`src/rtl/seq_detect_sched.sv`:
```
// Round-robin scheduler sharing one programmable 4-bit Moore sequence detector among NREQ requesters.
// Build option: define SEQDET_NO_OVERLAP_EN for non-overlapping detection.
module seq_detect_sched #(
    parameter int unsigned NREQ   = 4,
    parameter int unsigned WORD_W = 16,
    parameter int unsigned CNT_W  = 5
) (
    input  logic                   clk,
    input  logic                   rst,
    input  logic [3:0]             pattern,
    input  logic                   pat_load,
    input  logic [NREQ-1:0]        req,
    input  logic [NREQ*WORD_W-1:0] req_data,
    output logic [NREQ-1:0]        gnt,
    output logic                   busy,
    output logic                   bit_out,
    output logic                   match,
    output logic                   done,
    output logic [2:0]             done_id,
    output logic [CNT_W-1:0]       match_cnt
);

    localparam int unsigned BCW = (WORD_W > 1) ? $clog2(WORD_W) : 1;

    typedef enum logic [1:0] {
        StIdle,
        StGrant,
        StShift,
        StDone
    } state_e;

    state_e              state_q, state_d;
    logic [2:0]          ptr_q;
    logic [2:0]          idx_q;
    logic [WORD_W-1:0]   sreg_q;
    // The fourth history bit is the bit currently on bit_out, so only three are stored.
    logic [2:0]          hist_q;
    logic [2:0]          fill_q;
    logic                match_q;
    logic [CNT_W-1:0]    cnt_q;
    logic [BCW-1:0]      bcnt_q;
    logic [3:0]          pat_q;

    logic                any_req;
    logic [2:0]          pick;
    logic [WORD_W-1:0]   word_sel;
    logic                ser;
    logic                hit;
    logic [2:0]          ptr_next;

    // Descending scan so the requester closest at-or-after the pointer wins.
    always_comb begin
        int j;
        any_req  = 1'b0;
        pick     = '0;
        word_sel = '0;
        j        = 0;
        for (int i = int'(NREQ) - 1; i >= 0; i--) begin
            j = int'(ptr_q) + i;
            if (j >= int'(NREQ)) begin
                j = j - int'(NREQ);
            end
            if (req[j]) begin
                any_req  = 1'b1;
                pick     = 3'(j);
                word_sel = req_data[j*WORD_W +: WORD_W];
            end
        end
    end

    assign ser      = sreg_q[WORD_W-1];
    assign hit      = (fill_q >= 3'd3) && ({hist_q, ser} == pat_q);
    assign ptr_next = (idx_q == 3'(NREQ - 1)) ? 3'd0 : idx_q + 3'd1;

    always_ff @(posedge clk or posedge rst) begin
        if (rst) begin
            state_q <= StIdle;
        end else begin
            state_q <= state_d;
        end
    end

    always_comb begin
        state_d = state_q;
        gnt     = '0;
        bit_out = 1'b0;
        done    = 1'b0;
        unique case (state_q)
            StIdle: begin
                if (any_req) begin
                    state_d = StGrant;
                end
            end
            StGrant: begin
                gnt     = NREQ'(1) << idx_q;
                state_d = StShift;
            end
            StShift: begin
                bit_out = ser;
                if (bcnt_q == BCW'(WORD_W - 1)) begin
                    state_d = StDone;
                end
            end
            StDone: begin
                done    = 1'b1;
                state_d = StIdle;
            end
            default: state_d = StIdle;
        endcase
    end

    assign busy      = (state_q != StIdle);
    assign match     = match_q;
    assign match_cnt = cnt_q;
    assign done_id   = done ? idx_q : 3'd0;

    always_ff @(posedge clk or posedge rst) begin
        if (rst) begin
            ptr_q   <= '0;
            idx_q   <= '0;
            sreg_q  <= '0;
            hist_q  <= '0;
            fill_q  <= '0;
            match_q <= 1'b0;
            cnt_q   <= '0;
            bcnt_q  <= '0;
            pat_q   <= 4'b1010;
        end else begin
            unique case (state_q)
                StIdle: begin
                    if (pat_load) begin
                        pat_q <= pattern;
                    end
                    if (any_req) begin
                        idx_q   <= pick;
                        sreg_q  <= word_sel;
                        hist_q  <= '0;
                        fill_q  <= '0;
                        match_q <= 1'b0;
                        cnt_q   <= '0;
                    end
                end
                StGrant: begin
                    ptr_q  <= ptr_next;
                    bcnt_q <= '0;
                end
                StShift: begin
                    hist_q  <= {hist_q[1:0], ser};
                    sreg_q  <= sreg_q << 1;
                    bcnt_q  <= bcnt_q + BCW'(1);
                    match_q <= hit;
                    if (hit && (cnt_q != '1)) begin
                        cnt_q <= cnt_q + CNT_W'(1);
                    end
`ifdef SEQDET_NO_OVERLAP_EN
                    // Restart the fill so the next hit needs four fresh bits.
                    if (hit) begin
                        fill_q <= '0;
                    end else if (fill_q != 3'd4) begin
                        fill_q <= fill_q + 3'd1;
                    end
`else
                    if (fill_q != 3'd4) begin
                        fill_q <= fill_q + 3'd1;
                    end
`endif
                end
                StDone: begin
                    match_q <= 1'b0;
                end
                default: ;
            endcase
        end
    end

endmodule

```
`config.mk`:
```
export PLATFORM = asap7
export DESIGN_NAME = seq_detect_sched
export DESIGN_NICKNAME = d
export VERILOG_FILES = /design/src/rtl/seq_detect_sched.sv
export SDC_FILE = /design/constraint.sdc
export NUM_CORES = 1
export LEC_CHECK = 0
export BUFFER_PORTS_ARGS = -buffer_cell BUFx3_ASAP7_75t_R
export CORE_UTILIZATION = 44
export CORNER = BC
export CTS_CLUSTER_SIZE = 25
export DETAILED_ROUTE_END_ITERATION = 16
export PLACE_DENSITY = 0.7
export RECOVER_POWER = 25
export SLEW_MARGIN = 15
export SYNTH_ARGS = -nofsm -noshare
export SYNTH_HDL_FRONTEND = slang
export SYNTH_SLANG_ARGS = --single-unit
```
`constraint.sdc`:
```
# times in ps, capacitances in fF
create_clock -name clk -period 310 [get_ports clk]
set_input_delay 15.5 -clock clk [delete_from_list [all_inputs] [get_ports clk]]
set_output_delay 15.5 -clock clk [all_outputs]
set_load 5 [all_outputs]
```
`asap7_excerpts/config.mk`:
```
# Excerpt of asap7/config.mk
# The design's config.mk overrides what is set with ?=.
export DONT_USE_CELLS          = *x1p*_ASAP7* *xp*_ASAP7*
export DONT_USE_CELLS          += SDF* ICG*
export PLACE_DENSITY ?= 0.60
export MIN_ROUTING_LAYER       ?= M2
export MIN_CLK_ROUTING_LAYER   ?= M4
export MAX_ROUTING_LAYER       ?= M7
```
`asap7_excerpts/tech.lef`:
```
# Excerpt of asap7/lef/asap7_tech_1x_201209.lef
LAYER M2
  TYPE ROUTING ;
  DIRECTION HORIZONTAL ;
  WIDTH 0.018 ;
  PITCH 0.045 0.036 ;
END M2
LAYER M3
  TYPE ROUTING ;
  DIRECTION VERTICAL ;
  PITCH 0.036 ;
  WIDTH 0.018 ;
END M3
LAYER M4
  TYPE ROUTING ;
  DIRECTION HORIZONTAL ;
  PITCH 0.048 ;
  WIDTH 0.024 ;
END M4
LAYER M5
  TYPE ROUTING ;
  DIRECTION VERTICAL ;
  PITCH 0.048 ;
  WIDTH 0.024 ;
END M5
LAYER M6
  TYPE ROUTING ;
  DIRECTION HORIZONTAL ;
  PITCH 0.064 ;
  WIDTH 0.032 ;
END M6
LAYER M7
  TYPE ROUTING ;
  DIRECTION VERTICAL ;
  PITCH 0.064 ;
  WIDTH 0.032 ;
  TYPE ROUTING ;
  DIRECTION VERTICAL ;
END M7
# Excerpt of asap7/lef/asap7sc7p5t_28_R_1x_220121a.lef
SITE asap7sc7p5t
  CLASS CORE ;
  SIZE 0.054 BY 0.270 ;
END asap7sc7p5t
```
`asap7_excerpts/setRC.tcl`:
```
# Excerpt of asap7/setRC.tcl
# Resistance in kohm and capacitance in fF, per um of wire. Final timing uses extracted values instead.
set_layer_rc -layer M2 -resistance 4.62311E-02 -capacitance 1.84542E-01
set_layer_rc -layer M3 -resistance 3.63251E-02 -capacitance 1.53955E-01
set_layer_rc -layer M4 -resistance 2.03083E-02 -capacitance 1.89434E-01
set_layer_rc -layer M5 -resistance 1.93005E-02 -capacitance 1.71593E-01
set_layer_rc -layer M6 -resistance 1.18619E-02 -capacitance 1.76146E-01
set_layer_rc -layer M7 -resistance 1.25311E-02 -capacitance 1.47030E-01
set_wire_rc -signal -resistance 3.23151E-02 -capacitance 1.73323E-01
set_wire_rc -clock -resistance 5.13971E-02 -capacitance 1.44549E-01
```
`asap7_excerpts/cells.lib`:
```
/* An excerpt, not the whole library; the values are those that the flow read. It holds, for a
   selection of cell families, the type with the most total area after synthesis (run 1). It also
   covers part of the worst setup path after layout (run 1). Delay tables are given for some arcs of
   that path, cut to the rows and columns near its slews and loads. Of an arc's conditions, only
   those that set its delay on the path are kept. All files have the units and conditions of the
   first. Everything else is left out. */
/* asap7/lib/NLDM/asap7sc7p5t_AO_RVT_FF_nldm_211120.lib.gz */
library (asap7sc7p5t_AO_RVT_FF_nldm_211120) {
  delay_model : table_lookup;
  capacitive_load_unit (1,ff);
  leakage_power_unit : "1pW";
  time_unit : "1ps";
  voltage_unit : "1V";
  nom_temperature : 0;
  nom_voltage : 0.77;
  operating_conditions (PVT_0P77V_0C) {
    process : 1;
    temperature : 0;
    voltage : 0.77;
  }
  cell (AO21x1_ASAP7_75t_R) {
    area : 0.08748;
    leakage_power () {
      value : 82.0151;
    }
    pin (Y) {
      direction : output;
      function : "(A1 * A2) + (B)";
    }
    pin (A1) {
      direction : input;
      capacitance : 0.620008;
      rise_capacitance : 0.620008;
      fall_capacitance : 0.611597;
    }
    pin (A2) {
      direction : input;
      capacitance : 0.634173;
      rise_capacitance : 0.634173;
      fall_capacitance : 0.634001;
    }
    pin (B) {
      direction : input;
      capacitance : 0.634463;
      rise_capacitance : 0.626818;
      fall_capacitance : 0.634463;
    }
  }
}
/* asap7/lib/NLDM/asap7sc7p5t_INVBUF_RVT_FF_nldm_220122.lib.gz */
library (asap7sc7p5t_INVBUF_RVT_FF_nldm_211120) {
  lu_table_template (delay_template_7x7_x1) {
    variable_1 : input_net_transition;
    variable_2 : total_output_net_capacitance;
  }
  cell (BUFx6f_ASAP7_75t_R) {
    area : 0.1458;
    pin (Y) {
      direction : output;
      function : "A";
      timing () {
        related_pin : "A";
        timing_sense : positive_unate;
        timing_type : combinational;
        cell_rise (delay_template_7x7_x1) {
          index_1 ("20, 40");
          index_2 ("23.04, 46.08, 92.16");
          values ( \
            "25.3504, 35.7968, 56.5456", \
            "28.9429, 39.4394, 60.216" \
          );
        }
      }
    }
    pin (A) {
      direction : input;
      capacitance : 1.33316;
      rise_capacitance : 1.33316;
      fall_capacitance : 1.32962;
    }
  }
  cell (INVx2_ASAP7_75t_R) {
    area : 0.05832;
    pin (Y) {
      direction : output;
      function : "!A";
      timing () {
        related_pin : "A";
        timing_sense : negative_unate;
        timing_type : combinational;
        cell_rise (delay_template_7x7_x1) {
          index_1 ("40, 80, 160");
          index_2 ("1.44, 2.88, 5.76");
          values ( \
            "10.978, 14.9511, 21.1601", \
            "14.7425, 20.1642, 28.4331", \
            "20.3441, 27.3995, 38.5863" \
          );
        }
      }
    }
    pin (A) {
      direction : input;
      capacitance : 1.32045;
      rise_capacitance : 1.31949;
      fall_capacitance : 1.32045;
    }
  }
}
/* asap7/lib/NLDM/asap7sc7p5t_OA_RVT_FF_nldm_211120.lib.gz */
library (asap7sc7p5t_OA_RVT_FF_nldm_211120) {
  lu_table_template (delay_template_7x7_x1) {
    variable_1 : input_net_transition;
    variable_2 : total_output_net_capacitance;
  }
  cell (OA211x2_ASAP7_75t_R) {
    area : 0.11664;
    leakage_power () {
      value : 109.87;
    }
    pin (Y) {
      direction : output;
      function : "(A1 * B * C) + (A2 * B * C)";
      timing () {
        related_pin : "C";
        timing_sense : positive_unate;
        timing_type : combinational;
        when : "(A1 * !A2 * B)";
        cell_rise (delay_template_7x7_x1) {
          index_1 ("20, 40");
          index_2 ("1.44, 2.88");
          values ( \
            "22.3236, 25.1895", \
            "24.4322, 27.3578" \
          );
        }
      }
    }
    pin (A1) {
      direction : input;
      capacitance : 0.541166;
      rise_capacitance : 0.536639;
      fall_capacitance : 0.541166;
    }
    pin (A2) {
      direction : input;
      capacitance : 0.570419;
      rise_capacitance : 0.570067;
      fall_capacitance : 0.570419;
    }
    pin (B) {
      direction : input;
      capacitance : 0.437017;
      rise_capacitance : 0.437017;
      fall_capacitance : 0.430291;
    }
    pin (C) {
      direction : input;
      capacitance : 0.447261;
      rise_capacitance : 0.447261;
      fall_capacitance : 0.439142;
    }
  }
  cell (OA22x2_ASAP7_75t_R) {
    area : 0.1458;
    pin (Y) {
      direction : output;
      function : "(A1 * B1) + (A1 * B2) + (A2 * B1) + (A2 * B2)";
      timing () {
        related_pin : "B1";
        timing_sense : positive_unate;
        timing_type : combinational;
        when : "(A1 * !A2 * !B2)";
        cell_rise (delay_template_7x7_x1) {
          index_1 ("5, 10");
          index_2 ("1.44, 2.88");
          values ( \
            "16.8608, 19.4098", \
            "17.8633, 20.4267" \
          );
        }
      }
    }
    pin (A1) {
      direction : input;
      capacitance : 0.610814;
      rise_capacitance : 0.603169;
      fall_capacitance : 0.610814;
    }
    pin (A2) {
      direction : input;
      capacitance : 0.649591;
      rise_capacitance : 0.649288;
      fall_capacitance : 0.649591;
    }
    pin (B1) {
      direction : input;
      capacitance : 0.563203;
      rise_capacitance : 0.563203;
      fall_capacitance : 0.562858;
    }
    pin (B2) {
      direction : input;
      capacitance : 0.618206;
      rise_capacitance : 0.618206;
      fall_capacitance : 0.611621;
    }
  }
}
/* asap7/lib/NLDM/asap7sc7p5t_SIMPLE_RVT_FF_nldm_211120.lib.gz */
library (asap7sc7p5t_SIMPLE_RVT_FF_nldm_250407) {
  lu_table_template (delay_template_7x7) {
    variable_1 : input_net_transition;
    variable_2 : total_output_net_capacitance;
  }
  cell (AND2x2_ASAP7_75t_R) {
    area : 0.08748;
    cell_leakage_power : 91.3895;
    leakage_power () {
      value : 91.3895;
    }
    pin (Y) {
      direction : output;
      function : "(A * B)";
    }
    pin (A) {
      direction : input;
      capacitance : 0.565527;
      rise_capacitance : 0.565527;
      fall_capacitance : 0.554236;
    }
    pin (B) {
      direction : input;
      capacitance : 0.577011;
      rise_capacitance : 0.576139;
      fall_capacitance : 0.577011;
    }
  }
  cell (NAND2x1_ASAP7_75t_R) {
    area : 0.08748;
    cell_leakage_power : 73.0228;
    leakage_power () {
      value : 73.0228;
    }
    pin (Y) {
      direction : output;
      function : "(!A) + (!B)";
      timing () {
        related_pin : "A";
        timing_sense : negative_unate;
        timing_type : combinational;
        cell_fall (delay_template_7x7) {
          index_1 ("40, 80, 160");
          index_2 ("0.72, 1.44");
          values ( \
            "8.94421, 11.3913", \
            "9.953, 13.2663", \
            "9.6086, 14.2916" \
          );
        }
      }
    }
    pin (A) {
      direction : input;
      capacitance : 1.07898;
      rise_capacitance : 1.07898;
      fall_capacitance : 1.04531;
    }
    pin (B) {
      direction : input;
      capacitance : 1.08055;
      rise_capacitance : 1.07894;
      fall_capacitance : 1.08055;
    }
  }
  cell (OR5x1_ASAP7_75t_R) {
    area : 0.11664;
    pin (Y) {
      direction : output;
      function : "(A) + (B) + (C) + (D) + (E)";
      timing () {
        related_pin : "D";
        timing_sense : positive_unate;
        timing_type : combinational;
        cell_fall (delay_template_7x7) {
          index_1 ("10, 20, 40");
          index_2 ("11.52, 23.04");
          values ( \
            "63.4906, 90.7866", \
            "65.15, 92.4509", \
            "68.0244, 95.3381" \
          );
        }
      }
    }
    pin (A) {
      direction : input;
      capacitance : 0.56734;
      rise_capacitance : 0.56734;
      fall_capacitance : 0.565436;
    }
    pin (B) {
      direction : input;
      capacitance : 0.522478;
      rise_capacitance : 0.511084;
      fall_capacitance : 0.522478;
    }
    pin (C) {
      direction : input;
      capacitance : 0.520474;
      rise_capacitance : 0.508527;
      fall_capacitance : 0.520474;
    }
    pin (D) {
      direction : input;
      capacitance : 0.52088;
      rise_capacitance : 0.508005;
      fall_capacitance : 0.52088;
    }
    pin (E) {
      direction : input;
      capacitance : 0.561649;
      rise_capacitance : 0.547954;
      fall_capacitance : 0.561649;
    }
  }
}
/* asap7/lib/NLDM/asap7sc7p5t_SEQ_RVT_FF_nldm_220123.lib */
library (asap7sc7p5t_SEQ_RVT_FF_nldm_220123) {
  lu_table_template (delay_template_7x7) {
    variable_1 : input_net_transition;
    variable_2 : total_output_net_capacitance;
  }
  cell (DFFASRHQNx1_ASAP7_75t_R) {
    area : 0.37908;
    leakage_power () {
      value : 190.671;
    }
    pin (QN) {
      direction : output;
      function : "IQN";
      timing () {
        related_pin : "CLK";
        timing_sense : non_unate;
        timing_type : rising_edge;
        cell_rise (delay_template_7x7) {
          index_1 ("10, 20, 40");
          index_2 ("2.88, 5.76, 11.52");
          values ( \
            "47.8334, 57.5094, 74.0094", \
            "50.5411, 60.2201, 76.7139", \
            "54.4694, 64.1477, 80.6348" \
          );
        }
      }
    }
    pin (CLK) {
      direction : input;
      capacitance : 0.503152;
      rise_capacitance : 0.503152;
      fall_capacitance : 0.502958;
    }
    pin (D) {
      direction : input;
      capacitance : 0.623429;
      rise_capacitance : 0.623429;
      fall_capacitance : 0.620511;
    }
    pin (RESETN) {
      direction : input;
      capacitance : 0.802909;
      rise_capacitance : 0.802909;
      fall_capacitance : 0.800303;
    }
    pin (SETN) {
      direction : input;
      capacitance : 1.16446;
      rise_capacitance : 1.16211;
      fall_capacitance : 1.16446;
    }
    ff (IQN,IQNN) {
      clear : "!SETN";
      clocked_on : "CLK";
      next_state : "!D";
      preset : "!RESETN";
    }
  }
}
```
After elaboration in Yosys (flattened, before gate mapping)
Index checks and enable logic that the tools add are counted.

Logic and storage cells: 109. Flip-flop bits (word level): 44.

Eq/ne operators: 12. Reductions and logical operators: 14. Multiplexer cells: 48. Add/sub/neg operators: 11. Order comparisons: 9. Shifts and indexed selects: 5.

Operators by type and width (number): indexed part select 64 x 33 -> 16 bit (4); less-than comparator 32 x 4 -> 1 bit (second input constant) (4); 2-to-1 mux 32 bit (4); 2-to-1 mux 16 bit (5); one-hot mux 16 bit (2 select lines) (1); 2-to-1 mux 3 bit (8); 2-to-1 mux 1 bit (15); subtractor 4 x 3 -> 5 bit (second input constant) (3); greater-or-equal comparator 4 x 3 -> 1 bit (second input constant) (3); one-hot mux 3 bit (2 select lines) (2); 2-to-1 mux 5 bit (2); one-hot mux 5 bit (2 select lines) (1); AND reduction 2 bit (5); adder 3 x 2 -> 4 bit (second input constant) (2); binary-select mux 1 bit (select 2 bit) (4); != test 2 bit (second input constant) (4); one-hot mux 2 bit (4 select lines) (1); one-hot mux 4 bit (2 select lines) (1); adder 3 x 1 -> 3 bit (second input constant) (2); AND reduction 3 bit (2); nonzero test 2 bit (3); adder 5 x 1 -> 5 bit (second input constant) (1); != test 5 bit (second input constant) (1); adder 3 x 1 -> 4 bit (second input constant) (1); 17 further kinds (20).

Depth between registers and ports, before layout
Gate-level depths: netlist (run 1).

Depth in word-level cells: 12. Depth in mapped cells: 9. Mapped depth without buffers: 6.

Least setup slack after synthesis (run 1)
Ideal clock, no wire load.

Kind: register to register. Start: reg ptr_q[1]. End: reg sreg_q[9]. Required time: 295.3 ps. Arrival: 198.2 ps. Period minus slack after synthesis: 212.9 ps. Buffers on the path: 2. Path slack: 97.1 ps. Library setup time: 14.7 ps. Stages on the path, launching flop included: 9. Cells stage by stage: DFFASRHQNx1 > BUFx6f > OR3x1 > OA211x2 > OR5x1 > BUFx6f > INVx2 > OA211x2 > OA22x2.

Longest elaborated chain between the ends: 12. Elaborated cells on any way between the ends: 43. Those cells by class: add/sub: 7; order compare: 4; eq/ne: 1; shift: 4; mux: 26; reduce/logical: 1.

Ends and longest elaborated chain: from (decl) (line 33) `logic [2:0] ptr_q;`; from (signal assigned) (line 144) `ptr_q <= ptr_next;`; parallel branches: the longest is 12 deep, another holds subtractor 4 x 3 -> 5 bit; to (signal assigned) (line 136) `sreg_q <= word_sel;`; to (signal assigned) (line 149) `sreg_q <= sreg_q << 1;`; to (decl) (line 35) `logic [WORD_W-1:0] sreg_q;`.

Several ways; the timed one is not identified. The select of a mux whose other input is x is not followed. A chain may end at the register's enable or synchronous reset.

Worst setup path after layout (run 1)
Start: reg ptr_q[1]. End: reg sreg_q[12].

The elaborated chain is that of the path after synthesis.

Cells and area after synthesis (run 1), for the excerpt's cell types
Instances and area: DFFASRHQNx1 (number 44, area 16.680 um2); AO21x1 (number 95, area 8.311 um2); OA211x2 (number 54, area 6.299 um2); AND2x2 (number 67, area 5.861 um2); NAND2x1 (number 51, area 4.461 um2); OA22x2 (number 14, area 2.041 um2); BUFx6f (number 7, area 1.021 um2); OR5x1 (number 2, area 0.233 um2); INVx2 (number 3, area 0.175 um2); types not in the excerpt (23) (number 306, area 28.241 um2); all cells (number 643, area 73.323 um2).

Worst setup path after layout (run 1), arc by arc
Extracted parasitics: loads include the wires, and delays are computed at the effective capacitance, not at the whole load.

Kind: register to register. Launch clock arrival: 42.3 ps.

Arc by arc: DFFASRHQNx1 (arc CLK -> QN, edges rise -> rise, input wire delay 0.0 ps, slew at the input 19.1 ps, fanout 4, load 4.27 fF, arc delay 54.8 ps); BUFx6f (arc A -> Y, edges rise -> rise, input wire delay 0.2 ps, slew at the input 36.6 ps, fanout 59, load 49.15 fF, arc delay 34.1 ps); NAND2x1 (arc A -> Y, edges rise -> fall, input wire delay 6.4 ps, slew at the input 62.3 ps, fanout 2, load 1.18 fF, arc delay 11.3 ps); OA211x2 (arc B -> Y, edges fall -> fall, input wire delay 0.1 ps, slew at the input 14.7 ps, fanout 2, load 1.38 fF, arc delay 28.5 ps); OR5x1 (arc D -> Y, edges fall -> fall, input wire delay 0.1 ps, slew at the input 11.0 ps, fanout 11, load 11.75 fF, arc delay 62.9 ps); INVx2 (arc A -> Y, edges fall -> rise, input wire delay 1.7 ps, slew at the input 69.0 ps, fanout 6, load 4.45 fF, arc delay 22.5 ps); OA211x2 (arc C -> Y, edges rise -> rise, input wire delay 1.1 ps, slew at the input 30.3 ps, fanout 1, load 0.86 fF, arc delay 22.2 ps); OA22x2 (arc B1 -> Y, edges rise -> rise, input wire delay 0.1 ps, slew at the input 9.9 ps, fanout 1, load 0.66 fF, arc delay 16.4 ps).

Arrival: 304.9 ps. Required time: 342.3 ps. Path slack: 37.5 ps.

==> flow_summary.ini, run 1 <==
[floorplan]
die_area_sq_um = 222
die_h_um = 14.9
start_util_pct = 45.0
core_sq_um = 163
io_pins = 91
dieWidth_um = 14.9
rows = 47

[detailed_routing]
wl_m3_um = 886
wl_m4_um = 154
drtAntennaViolNets = 0
drtIter0Drc = 210
viasPerCell = 7.58
vias = 6413
routedWlPerCell_um = 2.04
dr.pass1.iters = 4
routed_wl_mm = 1.73
routedLengthm2_um = 641
drc_errors = 0

[global_routing]
grt_pass1_vias = 5898
grt.overflow.total = 0
grt_max_degree = 60
grt_first_pass_wirelength_mm = 2.77
grtUsageTotal_pct = 9.20

[sta]
grt_setup_unrepaired = false
worstMarginPinSlew_ps = 156
hold_viol = 0
finClkSkew_ps = 2.86
post-route-period-util_pct = 87.9
setup_viol = 0
fmax_mhz = 3670
fin_setup_tns_ps = 0
slew_headroom_pct = 51.3
drv_slew = 0
finalCriticalPeriod_ps = 273

[logic_synthesis]
ys_seq_elements = 44
syn_inst = 643
ys_seq_area_share_pct = 22.7
synthFlopType = DFFASRHQNx1
syn_area_sq_um = 73.3
async_flop_share_pct = 100
yosysWarnings = 1
avgSynthCellArea_sq_um = 0.114
yosysUniqueCellTypes = 32

[worst_setup_path]
crit_arrival_ps = 305
start_kind = flop
cp.required_ps = 342
worst-setup-path-type = reg2reg
crit_path_end_kind = flop
crit_fanout = 59
reg2regPathDepth = 7

[layout]
layout.nets = 827
regArea_sq_um = 16.7
syn2layout_area_growth_pct = 14.5
fillers = 892
antenna_cells = 0
drive_gt1_share_pct = 42.2
multiInputGateArea_sq_um = 49.2
final_util_pct = 51.5

[place]
dp_hpwl_mm = 1.31
io_buffers = 90
place_congestion = 0.575

[hold_path]
hold_path_class = in2reg
hold_depth = 3

[power]
p_leak_nw = 48.9
max-vdd-ir-drop_mv = 6.78
p_per_area_mw_per_mm2 = 28400

[flow_run]
max_cap_violations = 0

[status]
status = finished clean

[clock_tree]
clk_latency_ps = 43
cts_root_buffer = BUFx4
tritoncts = built
cts.path.max_buffers = 2
numCtsBuffers = 5
cts.sinks = 44
cts.htree.levels = 2
clk_pin_slew_worst_paths_ps = 20
postCtsSetupBuffers = 0
-- cell usage after synthesis, types with 9 or more instances --
cell / number / share of area [%]
DFFASRHQNx1: 44 / 23
OR3x1: 17 / 2.0
BUFx2: 29 / 2.9
AO22x1: 9 / 1.6
AND4x1: 9 / 1.3
AOI22x1: 10 / 2.0
OA211x2: 54 / 8.6
NAND2x1: 51 / 6.1
OR2x2: 18 / 2.1
INVx1: 58 / 3.5
OA22x2: 14 / 2.8
AOI21x1: 30 / 4.8
NOR2x1: 18 / 2.1
AND2x2: 67 / 8.0
BUFx3: 12 / 1.4
OA21x2: 35 / 4.9
AO21x1: 95 / 11
AND3x1: 11 / 1.3
-- report_power, final --
| group | switching [mW] | internal, mW |
|---|---|---|
| Sequential | 0.103 | 0.305 |
| Combinational | 0.926 | 0.910 |
| Clock | 0.0735 | 0.0627 |
-- critical path: stages, from the launching register on --
cell and delay (ps):
DFFASRHQNx1 55, BUFx6f 34, NAND2x1 11, OA211x2 28
OR5x1 63, INVx2 22, OA211x2 22, OA22x2 16
-- repair_timing --
action	4_1_cts	5_1_grt
resized for setup	0	0
hold buffers	8	0
hold endpoints to repair	4	0
-- cell type report --
| type | instances | share of cell area (%) |
|---|---|---|
| Inverter | 61 | 3.23 |
| Clock buffer | 6 | 0.886 |
| Timing Repair Buffer | 111 | 11.7 |
| Tie cell | 44 | 2.29 |
| Sequential cell | 44 | 19.9 |
| Clock inverter | 1 | 0.104 |
| Tap cell | 94 | 3.27 |
| Multi-Input combinational cell | 485 | 58.7 |
-- per-stage QoR --
stage	area (sq um)	worst slack, ps	std cells	hold slack [ps]	power, mW
2_1_floorplan	75.2	97.1	686	20.4	2.09
4_1_cts	84.0	38.9	846	2.91	2.37
3_5_place_dp	82.5	40.3	831	31.4	2.23
6_report	83.9	37.5	846	3.06	2.38
5_1_grt	83.9	30.8	846	3.27	2.46
3_3_place_gp	82.5	47.8	831	31.3	2.21
-- routing by layer --
metal	up-vias	part of all wire (%)	global-route usage [%]
M4	56	8.9	2.09
M1	2454	-	-
M7	-	0	0
M3	393	51	19.6
M2	3510	37	20.8
M6	0	0	0
M5	0	2.7	1.92
-- flip-flops by register name, summed over array words and instances (netlist names) --
| signal | flops |
|---|---|
| hist_q | 3 |
| fill_q | 3 |
| match | 1 |
| match_cnt | 5 |
| pat_q | 4 |
| ptr_q | 3 |
| idx_q | 3 |
| sreg_q | 16 |
| bcnt_q | 4 |
| state_q | 2 |
-- worst paths after layout --
check,from,to,slack (ps)
worst max-delay path,ptr_q[1],sreg_q[12],37
worst min-delay path,pat_load,pat_q[2],3
worst max register to register,ptr_q[1],sreg_q[12],37
worst min register to register,hist_q[2],hist_q[2],41
max in group asynchronous,rst,sreg_q[4],213
min in group asynchronous,rst,match_cnt[1],8
-- cells in the final DEF (no fill, tap or decap), types with 9 or more instances in the layout --
cell type / count
AOI22x1: 10
BUFx2: 10
OR3x1: 17
AND2x2: 67
AOI21x1: 30
AO21x1: 95
NAND2x1: 51
OA211x2: 54
AND3x1: 11
AND4x1: 9
NOR2x1: 18
OR2x2: 18
TIEHIx1: 44
OA21x2: 35
OA22x2: 14
DFFASRHQNx1: 44
INVx1: 58
AO22x1: 9
BUFx3: 97
-- logic make-up after synthesis --
family	after synthesis	synth area share, %
AOI/OAI and AO/OA	272	40.5
and+or+nand+nor	208	25.6
buffers and inverters	113	10.0
DFF	44	22.7
xor gates and xnor gates	5	1.09
other	1	0.0597
No activity file was read; power rests on OpenSTA's default activity.
==> run 2: changes to the inputs <==
CORE_UTILIZATION = 31   (was 44)
PLACE_DENSITY = 0.55   (was 0.7)
==> run 2 against run 1 <==
Compared with the run above:
- sequential share of layout area decreased by 0.18 points
- worst setup slack got worse by 4.4 ps
- design area increased by 0.90%
- cell count increased by 2.5%
- die area increased by 36%
- global-route usage decreased by 2.3 points
- sequential cell count unchanged
==> flow_summary.ini, run 2 (synthesized netlist as in run 1, its figures left out) <==
[sta]
setup_viol = 0
drv_slew = 0
fin_setup_tns_ps = 0
fmax_mhz = 3610
finClkSkew_ps = 2.99
grt_setup_unrepaired = false
hold_viol = 0
slew_headroom_pct = 48.7
worstMarginPinSlew_ps = 164
post-route-period-util_pct = 89.3
finalCriticalPeriod_ps = 277

[floorplan]
start_util_pct = 31.6
io_pins = 91
dieWidth_um = 17.4
core_sq_um = 232
die_h_um = 17.4
rows = 56
die_area_sq_um = 302

[global_routing]
grt_pass1_vias = 5660
grt_max_degree = 53
grt.overflow.total = 0
grtUsageTotal_pct = 6.94
grt_first_pass_wirelength_mm = 2.77

[worst_setup_path]
reg2regPathDepth = 9
start_kind = flop
r2r_slack_ps = 35
crit_path_end_kind = output port
worst-setup-path-type = reg2out
crit_fanout = 17
cp.required_ps = 295
crit_arrival_ps = 261

[layout]
final_area_sq_um = 84.7
largest_reg_flops = 16
multiInputGateArea_sq_um = 49.2
layout_common_cells = 99 x BUFx3, 95 x AO21x1, 67 x AND2x2
final_common_cell = BUFx3
fillers = 1244
antenna_cells = 0
drive_gt1_share_pct = 42.4
layout.nets = 829
largest-register = sreg_q
syn2layout_area_growth_pct = 15.5
regArea_sq_um = 16.7

[power]
switching_share_pct = 45.9
power_frac_comb_pct = 76.6
p_per_area_mw_per_mm2 = 28200
power_frac_seq_pct = 17.5
p_sw_mw = 1.10
p_leak_nw = 49.0
intPower_mw = 1.29
p_clk_share_pct = 5.9
max-vdd-ir-drop_mv = 6.57

[clock_tree]
tritoncts = built
cts.htree.levels = 2
cts_root_buffer = BUFx4
cts.path.max_buffers = 2
clk_latency_ps = 44
clk_pin_slew_worst_paths_ps = 19
cts.sinks = 44
numCtsBuffers = 5

[hold_path]
hold_path_class = in2reg
hold_depth = 3

[place]
dp_hpwl_mm = 1.35
place_congestion = 0.569
placed_cell_area_sq_um = 83.3
io_buffers = 90

[flow_run]
max_cap_violations = 0

[detailed_routing]
viasPerCell = 7.09
drc_errors = 0
dr.pass1.iters = 4
drtAntennaViolNets = 0
vias = 6147
drtIter0Drc = 162
routed_wl_mm = 1.76
routedWlPerCell_um = 2.03

[status]
status = finished clean
## run 2: cell count changes in the layout (fill, tap and decap cells not counted), sizes merged
cell  change
BUF       +3
## run 2: final cells by class
cell class	instances	share of cell area, %
multi-input cells	485	58.1
repair buffers	113	11.8
inverters	61	3.20
tie cells	44	2.27
well taps	112	3.86
flip-flops and latches	44	19.7
clock buffers	7	0.964
clock inverters	1	0.0861
## run 2: final timing paths
check                      startpoint    endpoint
max reg2reg                  ptr_q[1]   sreg_q[1]
min in group asynchronous         rst    ptr_q[1]
max in group asynchronous         rst  sreg_q[13]
min reg2reg                 hist_q[2]   hist_q[2]
max                        state_q[1]     bit_out
min                          pat_load    pat_q[3]
## run 2: stage by stage
step	util, %	cells	hold slack, ps	setup slack (ps)	total power [mW]
floorplan	-	686	20.4	97.1	2.09
global placement	35.9	851	31.6	41.9	2.25
detailed placement	35.9	851	31.1	38.7	2.25
CTS	36.6	867	0.648	26.8	2.39
global route	36.5	867	1.42	18.6	2.48
finish	36.5	867	1.76	33.1	2.39
## run 2: what timing repair did
action	4_1_cts	5_1_grt
hold buffers	8	0
setup buffers	0	0
gates resized for setup	0	0
endpoints found under the hold margin	4	0
## run 2: power by group through the flow
stage | clock network (mW) | logic, mW | registers (mW)
2_1_floorplan | 0 | 1.71 | 0.381
3_3_place_gp | 0 | 1.83 | 0.423
3_5_place_dp | 0 | 1.83 | 0.423
4_1_cts | 0.142 | 1.83 | 0.418
5_1_grt | 0.147 | 1.91 | 0.424
6_report | 0.141 | 1.83 | 0.417
## run 2: critical path: stages (launching register included)
cell and delay (ps):
DFFASRHQNx1 66, INVx1 22, NAND2x1 58, BUFx3 36
NOR2x1 13, BUFx3 20
## run 2: layer usage
layer / track usage (%) / wire, um / vias to the layer above
M1: - / - / 2459
M2: 16.6 / 738 / 3360
M3: 13.9 / 855 / 276
M4: 1.87 / 125 / 52
M5: 1.29 / 38 / 0
M6: 0 / 0 / 0
M7: 0 / 0 / -
==> run 3: changes to the inputs <==
CORE_UTILIZATION = 45   (was 31)
PLACE_DENSITY = 0.71   (was 0.55)
==> run 3 against run 2 <==
Compared with the run above:
- the run now ends with setup timing unresolved
- worst hold slack better by 1.1 ps
- non-clock buffer count decreased by 4
- critical path depth unchanged
- clock skew increased by 0.54 ps
- cell count is 2.8% lower
==> flow_summary.ini, run 3 (synthesized netlist as in run 1, its figures left out) <==
[clock_tree]
cts.sinks = 44
cts.path.max_buffers = 2
cts_root_buffer = BUFx4
numCtsBuffers = 5
clk_pin_slew_worst_paths_ps = 22
cts.repair.resized = 0
cts.htree.levels = 2
tritoncts = built
clk_latency_ps = 44

[global_routing]
grt.overflow.total = 0
grt_first_pass_wirelength_mm = 2.79
grt_pass1_vias = 5880
grt_max_degree = 83
grtUsageTotal_pct = 9.68

[status]
status = finished, violations left
failed_checks = setup timing

[floorplan]
io_pins = 91
core_sq_um = 158
die_h_um = 14.8
dieWidth_um = 14.8
die_area_sq_um = 218
rows = 46
start_util_pct = 46.5

[sta]
fmax_mhz = 3150
drv_slew = 0
hold_ws_ps = 2.86
setup_viol = 3
setup_slack_ps = -6.96
grt_setup_unrepaired = false
finalCriticalPeriod_ps = 317
hold_viol = 0
finClkSkew_ps = 3.52
post-route-period-util_pct = 102
worstMarginPinSlew_ps = 192
slew_headroom_pct = 39.9

[place]
io_buffers = 90
placed_cell_area_sq_um = 82.2
dp_hpwl_mm = 1.30
post-place-cells = 826
place_congestion = 0.579

[layout]
layout_common_cells = 95 x AO21x1, 95 x BUFx3, 67 x AND2x2
largest-register = sreg_q
layout.nets = 825
drive_gt1_share_pct = 42.1
largest_reg_flops = 16
final_area_sq_um = 83.7
layout.cells.non_filler = 843
antenna_cells = 0
syn2layout_area_growth_pct = 14.1

[detailed_routing]
routed_wl_mm = 1.72
drc_errors = 0
drtIter0Drc = 181
viasPerCell = 7.55
drtAntennaViolNets = 0
routedWlPerCell_um = 2.04
vias = 6368
dr.pass1.iters = 4

[power]
max-vdd-ir-drop_mv = 6.17
power.total_mw = 2.38
p_leak_nw = 48.7
p_per_area_mw_per_mm2 = 28500

[worst_setup_path]
start_kind = flop
crit_path_end_kind = flop
crit_fanout = 82
worst-setup-path-type = reg2reg
crit_start = ptr_q[0]
critPathMaxStageDelay_ps = 91
crit_arrival_ps = 357
crit_chain = BUFx6f, OA211x2, AO221x1, OR3x1, AO32x1
cp.required_ps = 350
rr_startpoint = ptr_q[0]
cp_slowest_cell = OA211x2

[hold_path]
hold_path_class = in2reg
hp-start = pat_load

[flow_run]
max_cap_violations = 0
## run 3: cell count changes in the layout (fill, tap and decap cells not counted), sizes merged
cell | before | now
BUF | 120 | 115
INV | 62 | 63
## run 3: critical path: cells and delay by family, from the launching register on
family | cells | cell delay, ps
AOI/OAI and AO/OA | 3 | 144
DFF | 1 | 63
buffers and inverters | 1 | 27
and+or+nand+nor | 1 | 21
## run 3: what timing repair did
item | 4_1_cts | 5_1_grt
setup buffers | 0 | 0
hold buffers | 9 | 0
endpoints found under the hold margin | 18 | 0
## run 3: power breakdown
part	internal, mW	switching (mW)	total [mW]
combinational	0.914	0.914	1.83
clock	0.0643	0.0762	0.141
sequential	0.305	0.107	0.412
## run 3: layout make-up
type | instances | area (sq um)
Clock buffer | 6 | 0.744
Clock inverter | 2 | 0.160
Fill cell | 866 | 73.9
Inverter | 61 | 2.71
Multi-Input combinational cell | 485 | 49.2
Sequential cell | 44 | 16.7
Tap cell | 92 | 2.68
Tie cell | 44 | 1.92
Timing Repair Buffer | 109 | 9.55
## run 3: final timing paths
kind                                 to  slack (ps)  cells past startpoint
max                           sreg_q[0]          -7                      5
min                            pat_q[1]           3                      3
max reg2reg                   sreg_q[0]          -7                      5
min reg2reg                   hist_q[2]          41                      1
max in group asynchronous     sreg_q[0]         214                      4
min in group asynchronous  match_cnt[1]           5                      3
## run 3: metrics by stage
step / setup TNS, ps / util (%) / worst slack (ps)
2_1_floorplan: 0 / - / 97.1
3_3_place_gp: 0 / 52.1 / 45.4
3_5_place_dp: 0 / 52.1 / 40.3
4_1_cts: 0 / 53.1 / 13.9
5_1_grt: 0 / 53.1 / 1.11
6_report: -14.2 / 53.1 / -6.96
## run 3: per-layer routing
layer / wire length, um / GRT usage, % / up-vias
M1: - / - / 2451
M2: 620 / 21.9 / 3456
M3: 889 / 20.8 / 411
M4: 169 / 2.32 / 50
M5: 38 / 1.52 / 0
M6: 0 / 0 / 0
M7: 0 / 0 / -
